### src/rtl/slot_alloc_tracker.sv
// Busy-bit tracker for the TX slot pool: round-robin allocator on a valid/ready port,
// release by index with illegal-release flagging, and a registered free-slot count.
module slot_alloc_tracker #(
  parameter int unsigned SLOT_NUM        = 8,
  parameter int unsigned SLOT_ADDR_WIDTH = 3,
  parameter int unsigned CNT_WIDTH       = 4
) (
  input  logic                       clk,
  input  logic                       rst,
  input  logic                       i_alloc_valid,
  output logic                       o_alloc_ready,
  output logic [SLOT_ADDR_WIDTH-1:0] o_alloc_addr,
  input  logic                       i_release_req,
  input  logic [SLOT_ADDR_WIDTH-1:0] i_release_addr,
  output logic [SLOT_NUM-1:0]        o_slot_status,
  output logic [CNT_WIDTH-1:0]       o_free_cnt,
  output logic                       o_full,
  output logic                       o_empty,
  output logic                       o_release_err
);

  localparam logic [SLOT_ADDR_WIDTH-1:0] LAST_IDX  = SLOT_ADDR_WIDTH'(SLOT_NUM - 1);
  localparam logic [CNT_WIDTH-1:0]       FULL_CNT  = CNT_WIDTH'(SLOT_NUM);

  logic [SLOT_NUM-1:0]        r_status;
  logic [SLOT_ADDR_WIDTH-1:0] r_rr_ptr;
  logic [CNT_WIDTH-1:0]       r_free_cnt;
  logic                       r_full;
  logic                       r_empty;
  logic                       r_release_err;

  logic                       w_hi_found;
  logic                       w_lo_found;
  logic [SLOT_ADDR_WIDTH-1:0] w_hi_idx;
  logic [SLOT_ADDR_WIDTH-1:0] w_lo_idx;
  logic [SLOT_ADDR_WIDTH-1:0] w_cand;
  logic                       w_fire;
  logic                       w_in_range;
  logic                       w_rel_busy;
  logic                       w_rel_legal;
  logic                       w_rel_illegal;
  logic [SLOT_NUM-1:0]        w_status_d;
  logic [SLOT_ADDR_WIDTH-1:0] w_rr_ptr_d;
  logic [CNT_WIDTH-1:0]       w_free_cnt_d;

  // Two-segment search: lowest free slot at or above rr_ptr, else lowest free slot below it.
  // Descending iteration lets the last hit (the lowest index) win in each segment.
  always_comb begin
    w_hi_found = 1'b0;
    w_lo_found = 1'b0;
    w_hi_idx   = '0;
    w_lo_idx   = '0;
    for (int i = SLOT_NUM - 1; i >= 0; i--) begin
      if (!r_status[i]) begin
        if (i >= int'(r_rr_ptr)) begin
          w_hi_found = 1'b1;
          w_hi_idx   = SLOT_ADDR_WIDTH'(i);
        end else begin
          w_lo_found = 1'b1;
          w_lo_idx   = SLOT_ADDR_WIDTH'(i);
        end
      end
    end
  end

  always_comb begin
    if (w_hi_found) begin
      w_cand = w_hi_idx;
    end else if (w_lo_found) begin
      w_cand = w_lo_idx;
    end else begin
      w_cand = r_rr_ptr;
    end
  end

  assign w_fire     = i_alloc_valid & ~r_full;
  assign w_in_range = int'(i_release_addr) < SLOT_NUM;

  always_comb begin
    w_rel_busy = 1'b0;
    if (w_in_range) begin
      w_rel_busy = r_status[i_release_addr];
    end
  end

  assign w_rel_legal   = i_release_req & w_rel_busy;
  assign w_rel_illegal = i_release_req & ~w_rel_busy;

  // Alloc and legal release never target the same slot: candidate is free, release is busy.
  always_comb begin
    w_status_d = r_status;
    for (int i = 0; i < SLOT_NUM; i++) begin
      if (w_fire && (w_cand == SLOT_ADDR_WIDTH'(i))) begin
        w_status_d[i] = 1'b1;
      end
      if (w_rel_legal && (i_release_addr == SLOT_ADDR_WIDTH'(i))) begin
        w_status_d[i] = 1'b0;
      end
    end
  end

  always_comb begin
    w_rr_ptr_d = r_rr_ptr;
    if (w_fire) begin
      w_rr_ptr_d = (w_cand == LAST_IDX) ? '0 : w_cand + 1'b1;
    end
  end

  assign w_free_cnt_d = r_free_cnt - CNT_WIDTH'(w_fire) + CNT_WIDTH'(w_rel_legal);

  always_ff @(posedge clk) begin
    if (rst) begin
      r_status      <= '0;
      r_rr_ptr      <= '0;
      r_free_cnt    <= FULL_CNT;
      r_full        <= 1'b0;
      r_empty       <= 1'b1;
      r_release_err <= 1'b0;
    end else begin
      r_status      <= w_status_d;
      r_rr_ptr      <= w_rr_ptr_d;
      r_free_cnt    <= w_free_cnt_d;
      r_full        <= (w_free_cnt_d == '0);
      r_empty       <= (w_free_cnt_d == FULL_CNT);
      r_release_err <= w_rel_illegal;
    end
  end

  assign o_alloc_ready = ~r_full;
  assign o_alloc_addr  = w_cand;
  assign o_slot_status = r_status;
  assign o_free_cnt    = r_free_cnt;
  assign o_full        = r_full;
  assign o_empty       = r_empty;
  assign o_release_err = r_release_err;

endmodule

### config.mk
export PLATFORM = asap7
export DESIGN_NAME = slot_alloc_tracker
export DESIGN_NICKNAME = d
export VERILOG_FILES = /design/src/rtl/slot_alloc_tracker.sv
export SDC_FILE = /design/constraint.sdc
export NUM_CORES = 1
export LEC_CHECK = 0
export BUFFER_PORTS_ARGS = -buffer_cell BUFx3_ASAP7_75t_R
export CELL_PAD_IN_SITES_DETAIL_PLACEMENT = 0
export CELL_PAD_IN_SITES_GLOBAL_PLACEMENT = 2
export CORE_MARGIN = 1
export CORE_UTILIZATION = 40
export CORNER = BC
export CTS_BUF_LIST = BUFx4_ASAP7_75t_R
export DETAILED_ROUTE_END_ITERATION = 6
export GPL_ROUTABILITY_DRIVEN = 0
export GPL_TIMING_DRIVEN = 0
export PLACE_DENSITY_LB_ADDON = 0.1
export SYNTH_ARGS = -nofsm -noshare
export SYNTH_HDL_FRONTEND = slang
export SYNTH_SLANG_ARGS = --single-unit
### constraint.sdc
# times in ps, capacitances in fF
create_clock -name clk -period 755 [get_ports clk]
set_input_delay 151 -clock clk [delete_from_list [all_inputs] [get_ports clk]]
set_output_delay 151 -clock clk [all_outputs]
set_load 2 [all_outputs]
==> qor_table.md, run 1 <==
| Step | Metric | This run |
|:---|:---|:---|
| outcome | Status | complete, no violations |
| cells and area | Area occupied by multi-input gates | 12.9 sq um |
| pwr | Internal | 0.000129 W |
| synthesis | Synth Register Bits | 18 |
| global routing | Via count of the first global-routing pass | 1443 |
| floorplan | Count of pins on the block boundary | 26 |
| synthesis | Post-synth top flop | DFFHQNx1 |
| synthesis | Post-Synthesis Cells | 165 |
| sta | Unrepaired setup endpoints after global routing | no |
| synthesis | Largest family of logic cells by synthesized area | simple AND/OR/NAND/NOR gates |
| cells and area | Fillers | 290 |
| synthesis | Count of yosys warnings during synthesis | 1 |
| pwr | Switching pwr | 0.0000870 W |
| critical path | WP data arrival | 242 ps |
| clocking | CTS tree | built |
| sta | Final count of pins violating max slew | 0 |
| clocking | Number of buffers between clock root and the deepest sink | 2 |
| clocking | Worst-path clk slew | 15 ps |
| cells and area | Share of layout cells above drive strength 1 | 39.9% |
| sta | Final critical path time including I/O delays and setup | 393 ps |
| placed design | IO Port Bufs | 25 |
| detailed routing | Via-to-Cell Ratio | 6.21 |
| synthesis | Xor/xnor share of the synthesized area | 5.54% |
| placed design | Cell count after placement | 242 |
| detailed routing | Post-route DRC | 0 |
| sta | Final cycle utilization of the critical path | 52.1% |
| synthesis | Synthesized-area fraction occupied by and/or/nand/nor cells | 28.7% |
| pwr | Pwr Density | 8920 nW/um^2 |
| pwr | Reg power frac | 27.4% |
| clocking | Clock tree root buffer cell | BUFx4 |
| global routing | Congestion Overflow GR | 0 |
| floorplan | Effective utilization at floorplan | 40.8% |
| clocking | Hold Buf Count CTS | 0 |
| detailed routing | DRC violation total after the first TritonRoute iteration | 36 |
| detailed routing | Total Wirelength | 422 um |
| floorplan | Width of the die | 9.12 um |
| floorplan | Core Region | 49.7 sq um |
| global routing | Global Route Usage Sum | 6.64% |
| synthesis | Share of Yosys cell area claimed by the top area cell type | 25.9% |
| clocking | Clock latency on the worst-skew pair | 38 ps |
| cells and area | Register cell area after layout | 5.25 sq um |
| critical path | Critical path startpoint category | flop |
| pwr | Fraction of power consumed by the clock network | 9.6% |
| job | Number of maximum-capacitance constraint violations | 0 |
| pwr | Fraction of power spent switching nets | 40.2% |
| synthesis | Fraction of the mapped netlist area in compound gates | 28.6% |
| synthesis | Cell type with the highest aggregate area in the netlist | DFFHQNx1 |
| cells and area | Share of the core filled with cells | 48.9% |
| sta | Layout Skew | 1.54 ps |
| cells and area | Area growth, synth to finish | 19.8% |
| worst hold path | Min-delay worst type | reg2reg |
| floorplan | Vert. Die Dim | 9.12 um |
| pwr | Leakage power figure | 15.3 nW |
| cells and area | Leading cell type in the layout, fill and taps excluded | BUFx3 |
| pwr | Overall power consumption | 0.000216 W |
| synthesis | Asr flop ratio synth | 0% |
| critical path | Worst EP required | 604 ps |
| synthesis | Register area share after synthesis | 25.9% |
| critical path | Critical path endpoint category | output port |
| clocking | Number of H-tree branching levels | 1 |
| detailed routing | Final routed wire length divided by cell count | 1.72 um |
| synthesis | Post-synthesis adder-cell area fraction | 1.01% |
| synthesis | Post-synth net total | 173 |
| synthesis | Post-Synthesis Cell Area | 20.3 sq um |
| cells and area | Finished Layout Cells | 245 |
| floorplan | Die area | 83.1 sq um |
| placed design | HPWL reported at the end of detailed placement | 342 um |
| detailed routing | Post-detailed-route count of antenna-violating nets | 0 |
| sta | Max Freq | 2.54 GHz |
| cells and area | ANT cells | 0 |
| cells and area | Layout Nets | 203 |
| cells and area | Most used cells in the layout excluding fill and tap cells | BUFx3, INVx1, DFFHQNx1 |
| pwr | Share of power burned in combinational logic | 63.0% |
| sta | Hold violation total from the final report | 0 |
| synthesis | Biggest area contributors in the synthesized netlist | DFFHQNx1, NAND2x1, XNOR2x2 |
| synthesis | Syn Area/Cell | 0.123 sq um |
| detailed routing | Detailed-route via count | 1521 |
| pwr | Maximum ir drop on the vdd rail | 0.00160 V |
| global routing | Pin count of the biggest net entering global routing | 11 |
| floorplan | Core Rows | 26 |
| critical path | Start-to-end type of the worst setup path | reg2out |
| clocking | Count of cells resized by post-cts repair | 0 |
| sta | Final setup violation count | 0 |
| clocking | Post-CTS setup buffer count | 0 |
| sta | Worst Max-Slew Pin Slew | 48.5 ps |
| sta | Accumulated negative setup slack | 0 ps |
| clocking | Number of CTS-inserted buffers | 3 |
| global routing | Global-route wire length before repair | 683 um |
| clocking | Sink Count | 18 |
| synthesis | Number of distinct standard cells referenced by the synthesized netlist | 33 |
| detailed routing | Number of iterations in the first detailed-routing pass | 2 |
| critical path | Peak fanout along the critical path | 10 |
| sta | Max-slew headroom at the worst pin | 84.9% |
## power by group through the flow
stage                     sequential, W  combinational, W  clock (W)
after floorplan               0.0000595          0.000112          0
after global placement        0.0000606          0.000136          0
after detailed placement      0.0000607          0.000137          0
after CTS                     0.0000594          0.000137  0.0000210
after global routing          0.0000599          0.000142  0.0000221
final                         0.0000593          0.000136  0.0000208
## metrics by stage
step	hold WS, ps	area (sq um)	setup WS [ps]
finish	49.0	24.3	362
global route	51.0	24.3	355
CTS	50.1	24.3	364
detailed placement	49.2	24.0	329
global placement	49.4	24.0	333
floorplan	43.7	20.3	357
## layout make-up
cell class | count | share of cell area, %
buffer | 9 | 3.97
clock buffer | 3 | 1.26
inverter | 25 | 4.57
multi-input combinational | 113 | 53.3
sequential | 18 | 21.6
tap | 52 | 6.25
timing repair buffer | 25 | 9.01
## critical path: stages, from the launching register on
cell and delay [ps]:
DFFHQNx1 46, BUFx6f 21, OA211x2 30, AOI21x1 15, NAND2x1 10, OR4x1 29, OAI21x1 16, BUFx6f 19
BUFx3 15
## synth_stat cells (4+ instances only)
cell      instances
INVx1            24
DFFHQNx1         18
NAND2x1          15
NOR2x1           11
AND2x2            9
OA211x2           8
AO21x1            7
XNOR2x2           7
OR3x1             6
AND3x1            5
AOI221x1          5
OA21x2            5
OR4x1             5
BUFx2             4
BUFx6f            4
## state kept, by name (all words and copies together) (netlist names)
name / count
o_empty: 1
o_free_cnt: 4
o_full: 1
o_release_err: 1
o_slot_status: 8
r_rr_ptr: 3
## per-layer routing
layer  wire [um]  vias to the layer above  part of all wire [%]  track usage (%)
M3           183                       77                    43             11.9
M5             7                        0                   1.7            0.698
M1             -                      628                     -                -
M7             0                        -                     0                0
M2           188                      807                    45             16.8
M6             0                        0                     0                0
M4            43                        9                    10             2.88
## logic make-up after synthesis
group	after synthesis
simple gates	62
xor+xnor	7
fa+ha+maj	1
buf+inv	34
compound gates	43
flops	18
## final timing paths
check	startpoint	to	slack, ps	depth (start not counted)
min reg2reg	o_slot_status[6]$_SDFFE_PP0P_	o_slot_status[6]$_SDFFE_PP0P_	49	1
max reg2reg	o_slot_status[0]$_SDFFE_PP0P_	o_full$_SDFF_PP0_	457	11
max	r_rr_ptr[2]$_SDFFE_PP0P_	o_alloc_addr[0]	362	8
min	o_slot_status[6]$_SDFFE_PP0P_	o_slot_status[6]$_SDFFE_PP0P_	49	1
(Power assumes the default switching activity.)
==> run 2, diff against run 1 <==
--- a/config.mk
+++ b/config.mk
@@ -9,7 +9,7 @@
 export CELL_PAD_IN_SITES_DETAIL_PLACEMENT = 0
 export CELL_PAD_IN_SITES_GLOBAL_PLACEMENT = 2
 export CORE_MARGIN = 1
-export CORE_UTILIZATION = 40
+export CORE_UTILIZATION = 37
 export CORNER = BC
 export CTS_BUF_LIST = BUFx4_ASAP7_75t_R
 export DETAILED_ROUTE_END_ITERATION = 6
==> constraint.sdc (replaced) <==
# times in ps, capacitances in fF
create_clock -name clk -period 390 [get_ports clk]
set_input_delay 78 -clock clk [delete_from_list [all_inputs] [get_ports clk]]
set_output_delay 78 -clock clk [all_outputs]
set_load 2 [all_outputs]
==> qor_table.md, run 2 (same netlist as run 1, synthesis figures left out) <==
| Step | Metric | This run |
|:---|:---|:---|
| clocking | Number of CTS-inserted buffers | 3 |
| pwr | Switching pwr | 0.000169 W |
| cells and area | Most used cells in the layout excluding fill and tap cells | BUFx3, INVx1, DFFHQNx1 |
| cells and area | Share of layout cells above drive strength 1 | 39.9% |
| clocking | Count of cells resized by post-cts repair | 0 |
| worst hold path | Min-delay worst type | reg2reg |
| floorplan | Die area | 88.3 sq um |
| pwr | Pwr Density | 17200 nW/um^2 |
| clocking | Clock tree root buffer cell | BUFx4 |
| pwr | Overall power consumption | 0.000419 W |
| detailed routing | Top routing layer in use | M5 |
| clocking | Number of buffers between clock root and the deepest sink | 2 |
| cells and area | Layout Nets | 203 |
| critical path | Worst EP required | 312 ps |
| detailed routing | Post-detailed-route count of antenna-violating nets | 0 |
| sta | Layout Skew | 1.38 ps |
| detailed routing | Length of routed wiring on M2 | 193 um |
| placed design | HPWL reported at the end of detailed placement | 346 um |
| sta | Final count of pins violating max slew | 0 |
| detailed routing | Total Wirelength | 429 um |
| detailed routing | M3 routed wirelength | 186 um |
| pwr | Fraction of power consumed by the clock network | 9.6% |
| critical path | Critical path endpoint category | output port |
| global routing | Via count of the first global-routing pass | 1458 |
| detailed routing | Post-route DRC | 0 |
| sta | Unrepaired setup endpoints after global routing | no |
| clocking | Sink Count | 18 |
| critical path | Destination of the critical timing path | o_alloc_addr[0] |
| clocking | CTS tree | built |
| floorplan | Effective utilization at floorplan | 37.8% |
| clocking | Post-CTS setup buffer count | 0 |
| outcome | Status | complete, no violations |
| global routing | Global-route wire length before repair | 694 um |
| critical path | Setup slack on the worst flop-to-flop path | 92 ps |
| cells and area | Area growth, synth to finish | 20.1% |
| cells and area | ANT cells | 0 |
| job | Number of maximum-capacitance constraint violations | 0 |
| placed design | IO Port Bufs | 25 |
| floorplan | Width of the die | 9.40 um |
| sta | Worst Max-Slew Pin Slew | 48.5 ps |
| detailed routing | Final routed wire length divided by cell count | 1.74 um |
| critical path | Start-to-end type of the worst setup path | reg2out |
| detailed routing | Number of iterations in the first detailed-routing pass | 4 |
| clocking | Clock latency on the worst-skew pair | 38 ps |
| pwr | Maximum ir drop on the vdd rail | 0.00234 V |
| sta | Smallest setup slack after layout | 70.4 ps |
| clocking | Number of H-tree branching levels | 1 |
| global routing | Pin count of the biggest net entering global routing | 11 |
| detailed routing | Detailed-route via count | 1574 |
| placed design | Worst setup slack before clock tree synthesis | 37.4 ps |
| detailed routing | DRC violation total after the first TritonRoute iteration | 45 |
| detailed routing | DR WL M4 | 37 um |
| pwr | Internal | 0.000251 W |
| critical path | Peak fanout along the critical path | 10 |
| cells and area | Flip-flop count of the largest register after layout | 8 |
| sta | Max-slew headroom at the worst pin | 84.9% |
| global routing | Congestion Overflow GR | 0 |
| critical path | Critical path startpoint category | flop |
| sta | Final setup violation count | 0 |
| cells and area | Leading cell type in the layout, fill and taps excluded | BUFx3 |
| pwr | Reg power frac | 27.3% |
| detailed routing | Via-to-Cell Ratio | 6.37 |
| critical path | WP data arrival | 242 ps |
| critical path | Worst reg2reg path endpoint | o_full$_SDFF_PP0_ |
| sta | Max Freq | 3.13 GHz |
| sta | Final cycle utilization of the critical path | 81.9% |
| sta | Hold violation total from the final report | 0 |
| sta | Final critical path time including I/O delays and setup | 320 ps |
| global routing | Global Route Usage Sum | 6.22% |
| clocking | Worst-path clk slew | 15 ps |
| critical path | Number of cells on the worst reg-to-reg path | 11 |
| pwr | Fraction of power spent switching nets | 40.2% |
| pwr | Share of power burned in combinational logic | 63.2% |
| critical path | Worst setup path start | r_rr_ptr[2]$_SDFFE_PP0P_ |
| floorplan | Core Region | 53.5 sq um |
| floorplan | Count of pins on the block boundary | 26 |
| sta | Accumulated negative setup slack | 0 ps |
| pwr | Leakage power figure | 15.3 nW |
| critical path | Launch instance of the worst register-to-register path | o_slot_status[0]$_SDFFE_PP0P_ |
| floorplan | Core Rows | 27 |
| floorplan | Vert. Die Dim | 9.40 um |
| clocking | Hold Buf Count CTS | 0 |
-- run 2: cell counts in the layout (fill, tap and decap cells not counted) --
Identical to the previous run, type by type.
-- run 2: area by class of cell --
type                            instances  area [sq um]
Fill cell                             293          29.2
Multi-Input combinational cell        113          12.9
Tap cell                               54          1.57
Sequential cell                        18          5.25
Timing Repair Buffer                   25          2.19
Inverter                               25          1.11
Buffer                                  9         0.962
Clock buffer                            3         0.306
-- run 2: per-layer routing --
layer	GRT usage, %	vias to the layer above
M3	11.0	88
M2	15.5	844
M1	-	628
M5	1.90	0
M6	0	0
M4	1.91	14
M7	0	-
-- run 2: per-stage QoR --
| stage | cell area [sq um] | hold WS, ps | instances | utilization, % |
|---|---|---|---|---|
| floorplan | 20.3 | 43.7 | 165 | - |
| global placement | 24.0 | 48.0 | 244 | 44.9 |
| detailed placement | 24.0 | 48.9 | 244 | 44.9 |
| CTS | 24.3 | 49.1 | 247 | 45.4 |
| global route | 24.3 | 50.0 | 247 | 45.4 |
| finish | 24.3 | 48.8 | 247 | 45.4 |
-- run 2: critical path, stage by stage, from the launching register on --
cell	delay [ps]
DFFHQNx1	45
BUFx6f	21
OA211x2	29
AOI21x1	15
NAND2x1	11
OR4x1	29
OAI21x1	16
BUFx6f	19
BUFx3	15
-- run 2: worst min path at each step --
stage	slack [ps]	depth (start not counted)	from	end
floorplan	44	1	o_slot_status[6]$_SDFFE_PP0P_	o_slot_status[6]$_SDFFE_PP0P_
global placement	48	1	o_slot_status[6]$_SDFFE_PP0P_	o_slot_status[6]$_SDFFE_PP0P_
detailed placement	49	1	o_slot_status[6]$_SDFFE_PP0P_	o_slot_status[6]$_SDFFE_PP0P_
CTS	49	1	o_slot_status[6]$_SDFFE_PP0P_	o_slot_status[6]$_SDFFE_PP0P_
global route	50	1	o_slot_status[6]$_SDFFE_PP0P_	o_slot_status[6]$_SDFFE_PP0P_
finish	49	1	o_slot_status[6]$_SDFFE_PP0P_	o_slot_status[6]$_SDFFE_PP0P_
-- run 2: power by group through the flow --
stage / combinational (W) / clock, W / sequential [W]
floorplan: 0.000216 / 0 / 0.000115
global placement: 0.000265 / 0 / 0.000117
detailed placement: 0.000265 / 0 / 0.000117
CTS: 0.000266 / 0.0000414 / 0.000114
global route: 0.000275 / 0.0000437 / 0.000115
finish: 0.000265 / 0.0000401 / 0.000114
==> run 3, diff against run 2 <==
==> constraint.sdc (replaced) <==
# times in ps, capacitances in fF
create_clock -name clk -period 305 [get_ports clk]
set_input_delay 61 -clock clk [delete_from_list [all_inputs] [get_ports clk]]
set_output_delay 61 -clock clk [all_outputs]
set_load 2 [all_outputs]
==> qor_table.md, run 3 (same netlist as run 1, synthesis figures left out) <==
| Step | Metric | This run |
|:---|:---|:---|
| cells and area | Share of the core filled with cells | 46.8% |
| placed design | Cell count after placement | 244 |
| critical path | Longest individual stage delay on the worst path | 50 ps |
| cells and area | Area growth, synth to finish | 23.6% |
| clocking | Number of H-tree branching levels | 1 |
| cells and area | Most used cells in the layout excluding fill and tap cells | BUFx3, INVx1, DFFHQNx1 |
| floorplan | Effective utilization at floorplan | 37.8% |
| pwr | Pwr Density | 22200 nW/um^2 |
| clocking | Clock tree root buffer cell | BUFx4 |
| sta | Hold violation total from the final report | 0 |
| outcome | Status | complete, no violations |
| critical path | WP data arrival | 236 ps |
| detailed routing | Post-route DRC | 0 |
| placed design | HPWL reported at the end of detailed placement | 354 um |
| clocking | Number of CTS-inserted buffers | 3 |
| detailed routing | Post-detailed-route count of antenna-violating nets | 0 |
| clocking | CTS tree | built |
| detailed routing | Detailed-route via count | 1627 |
| clocking | Clock latency on the worst-skew pair | 39 ps |
| sta | Unrepaired setup endpoints after global routing | no |
| sta | Layout Skew | 2.19 ps |
| critical path | Start-to-end type of the worst setup path | reg2out |
| worst hold path | Min-delay worst type | in2reg |
| global routing | Congestion Overflow GR | 0 |
| global routing | Pin count of the biggest net entering global routing | 11 |
| floorplan | Vert. Die Dim | 9.40 um |
| placed design | IO Port Bufs | 25 |
| sta | Final count of pins violating max slew | 0 |
| sta | Final cycle utilization of the critical path | 97.4% |
| floorplan | Core Rows | 27 |
| cells and area | Layout Nets | 210 |
| detailed routing | DRC violation total after the first TritonRoute iteration | 44 |
| floorplan | Die area | 88.3 sq um |
| critical path | List of cells traversed by the critical path | OR2x2 -> OR5x1 -> AO32x1 -> AO221x2 -> INVx3 -> BUFx3 |
| clocking | Sink Count | 18 |
| detailed routing | Number of iterations in the first detailed-routing pass | 2 |
| detailed routing | Total Wirelength | 447 um |
| floorplan | Core Region | 53.5 sq um |
| floorplan | Width of the die | 9.40 um |
| sta | Final critical path time including I/O delays and setup | 297 ps |
| sta | Max-slew headroom at the worst pin | 84.3% |
| floorplan | Count of pins on the block boundary | 26 |
| sta | Final setup violation count | 0 |
| job | Number of maximum-capacitance constraint violations | 0 |
| sta | Max Freq | 3.37 GHz |
| global routing | Global-route wire length before repair | 712 um |
| critical path | Critical path startpoint category | flop |
| detailed routing | Final routed wire length divided by cell count | 1.75 um |
| cells and area | Leading cell type in the layout, fill and taps excluded | BUFx3 |
| global routing | Global Route Usage Sum | 6.35% |
| pwr | Maximum ir drop on the vdd rail | 0.00288 V |
| worst hold path | Worst Hold Depth | 2 |
| cells and area | Flip-flop count of the largest register after layout | 8 |
| detailed routing | Via-to-Cell Ratio | 6.38 |
| cells and area | Share of layout cells above drive strength 1 | 43.3% |
| critical path | Worst EP required | 244 ps |
| cells and area | ANT cells | 0 |
| sta | Worst Max-Slew Pin Slew | 50.1 ps |
| clocking | Worst-path clk slew | 18 ps |
| critical path | Peak fanout along the critical path | 7 |
| critical path | Number of cells on the worst reg-to-reg path | 12 |
| critical path | Cell with the biggest individual delay on the critical path | DFFHQNx2 |
| global routing | Via count of the first global-routing pass | 1481 |
| clocking | Number of buffers between clock root and the deepest sink | 2 |
| pwr | Leakage power figure | 16.2 nW |
| critical path | Critical path endpoint category | output port |
| cells and area | Finished Layout Cells | 255 |
run 3: changes by cell type in the layout (fill, tap and decap cells not counted), sizes merged:
cell | before | now
INV | 25 | 26
BUF | 37 | 44
run 3: per-stage QoR:
stage          worst slack, ps  cell area (sq um)  TNS, ps  total power, W  hold WS (ps)
2_1_floorplan            0.387               20.3        0        0.000424          43.7
3_3_place_gp             -25.7               24.0    -45.5        0.000487          48.1
3_5_place_dp             -28.2               24.0    -50.5        0.000489          48.2
4_1_cts                   2.22               24.4        0        0.000543          42.4
5_1_grt                  0.644               25.0        0        0.000574          41.4
6_report                  7.90               25.0        0        0.000555          41.7
run 3: critical path, delay by kind of cell (launching register included):
| family | cells | cell delay [ps] |
|---|---|---|
| compound gates | 2 | 55 |
| buf+inv | 2 | 30 |
| simple gates | 2 | 60 |
| flops | 1 | 50 |
run 3: worst paths after layout:
check,from,end,slack (ps)
setup reg to reg,o_slot_status[5]$_SDFFE_PP0P_,o_full$_SDFF_PP0_,9
hold reg to reg,o_slot_status[6]$_SDFFE_PP0P_,o_slot_status[6]$_SDFFE_PP0P_,48
hold / removal,i_release_req,o_release_err$_SDFF_PP0_,42
setup / recovery,o_slot_status[5]$_SDFFE_PP0P_,o_alloc_addr[1],8
run 3: what timing repair did:
action | CTS | global route
endpoints found under the setup margin | 0 | 3
gates resized for setup | 0 | 3
hold buffers | 0 | 0
setup buffers | 0 | 7
run 3: area by class of cell:
cell class / instances / area, sq um
Multi-Input combinational cell: 113 / 12.9
Timing Repair Buffer: 32 / 2.80
Clock buffer: 3 / 0.306
Clock inverter: 1 / 0.0583
Fill cell: 311 / 28.5
Inverter: 25 / 1.12
Sequential cell: 18 / 5.28
Buffer: 9 / 0.962
Tap cell: 54 / 1.57
run 3: layer usage:
| metal | vias up | track usage [%] | wire length (um) |
|---|---|---|---|
| M7 | - | 0 | 0 |
| M6 | 0 | 0 | 0 |
| M5 | 0 | 1.70 | 11 |
| M4 | 12 | 1.91 | 35 |
| M3 | 81 | 11.2 | 194 |
| M2 | 891 | 16.2 | 205 |
| M1 | 643 | - | - |
run 3: power by group:
group	leakage [nW]	internal, W	switching, W
clock	0.261	0.0000248	0.0000309
combinational	13.0	0.000182	0.000173
sequential	2.97	0.000125	0.0000194
total	16.2	0.000332	0.000223
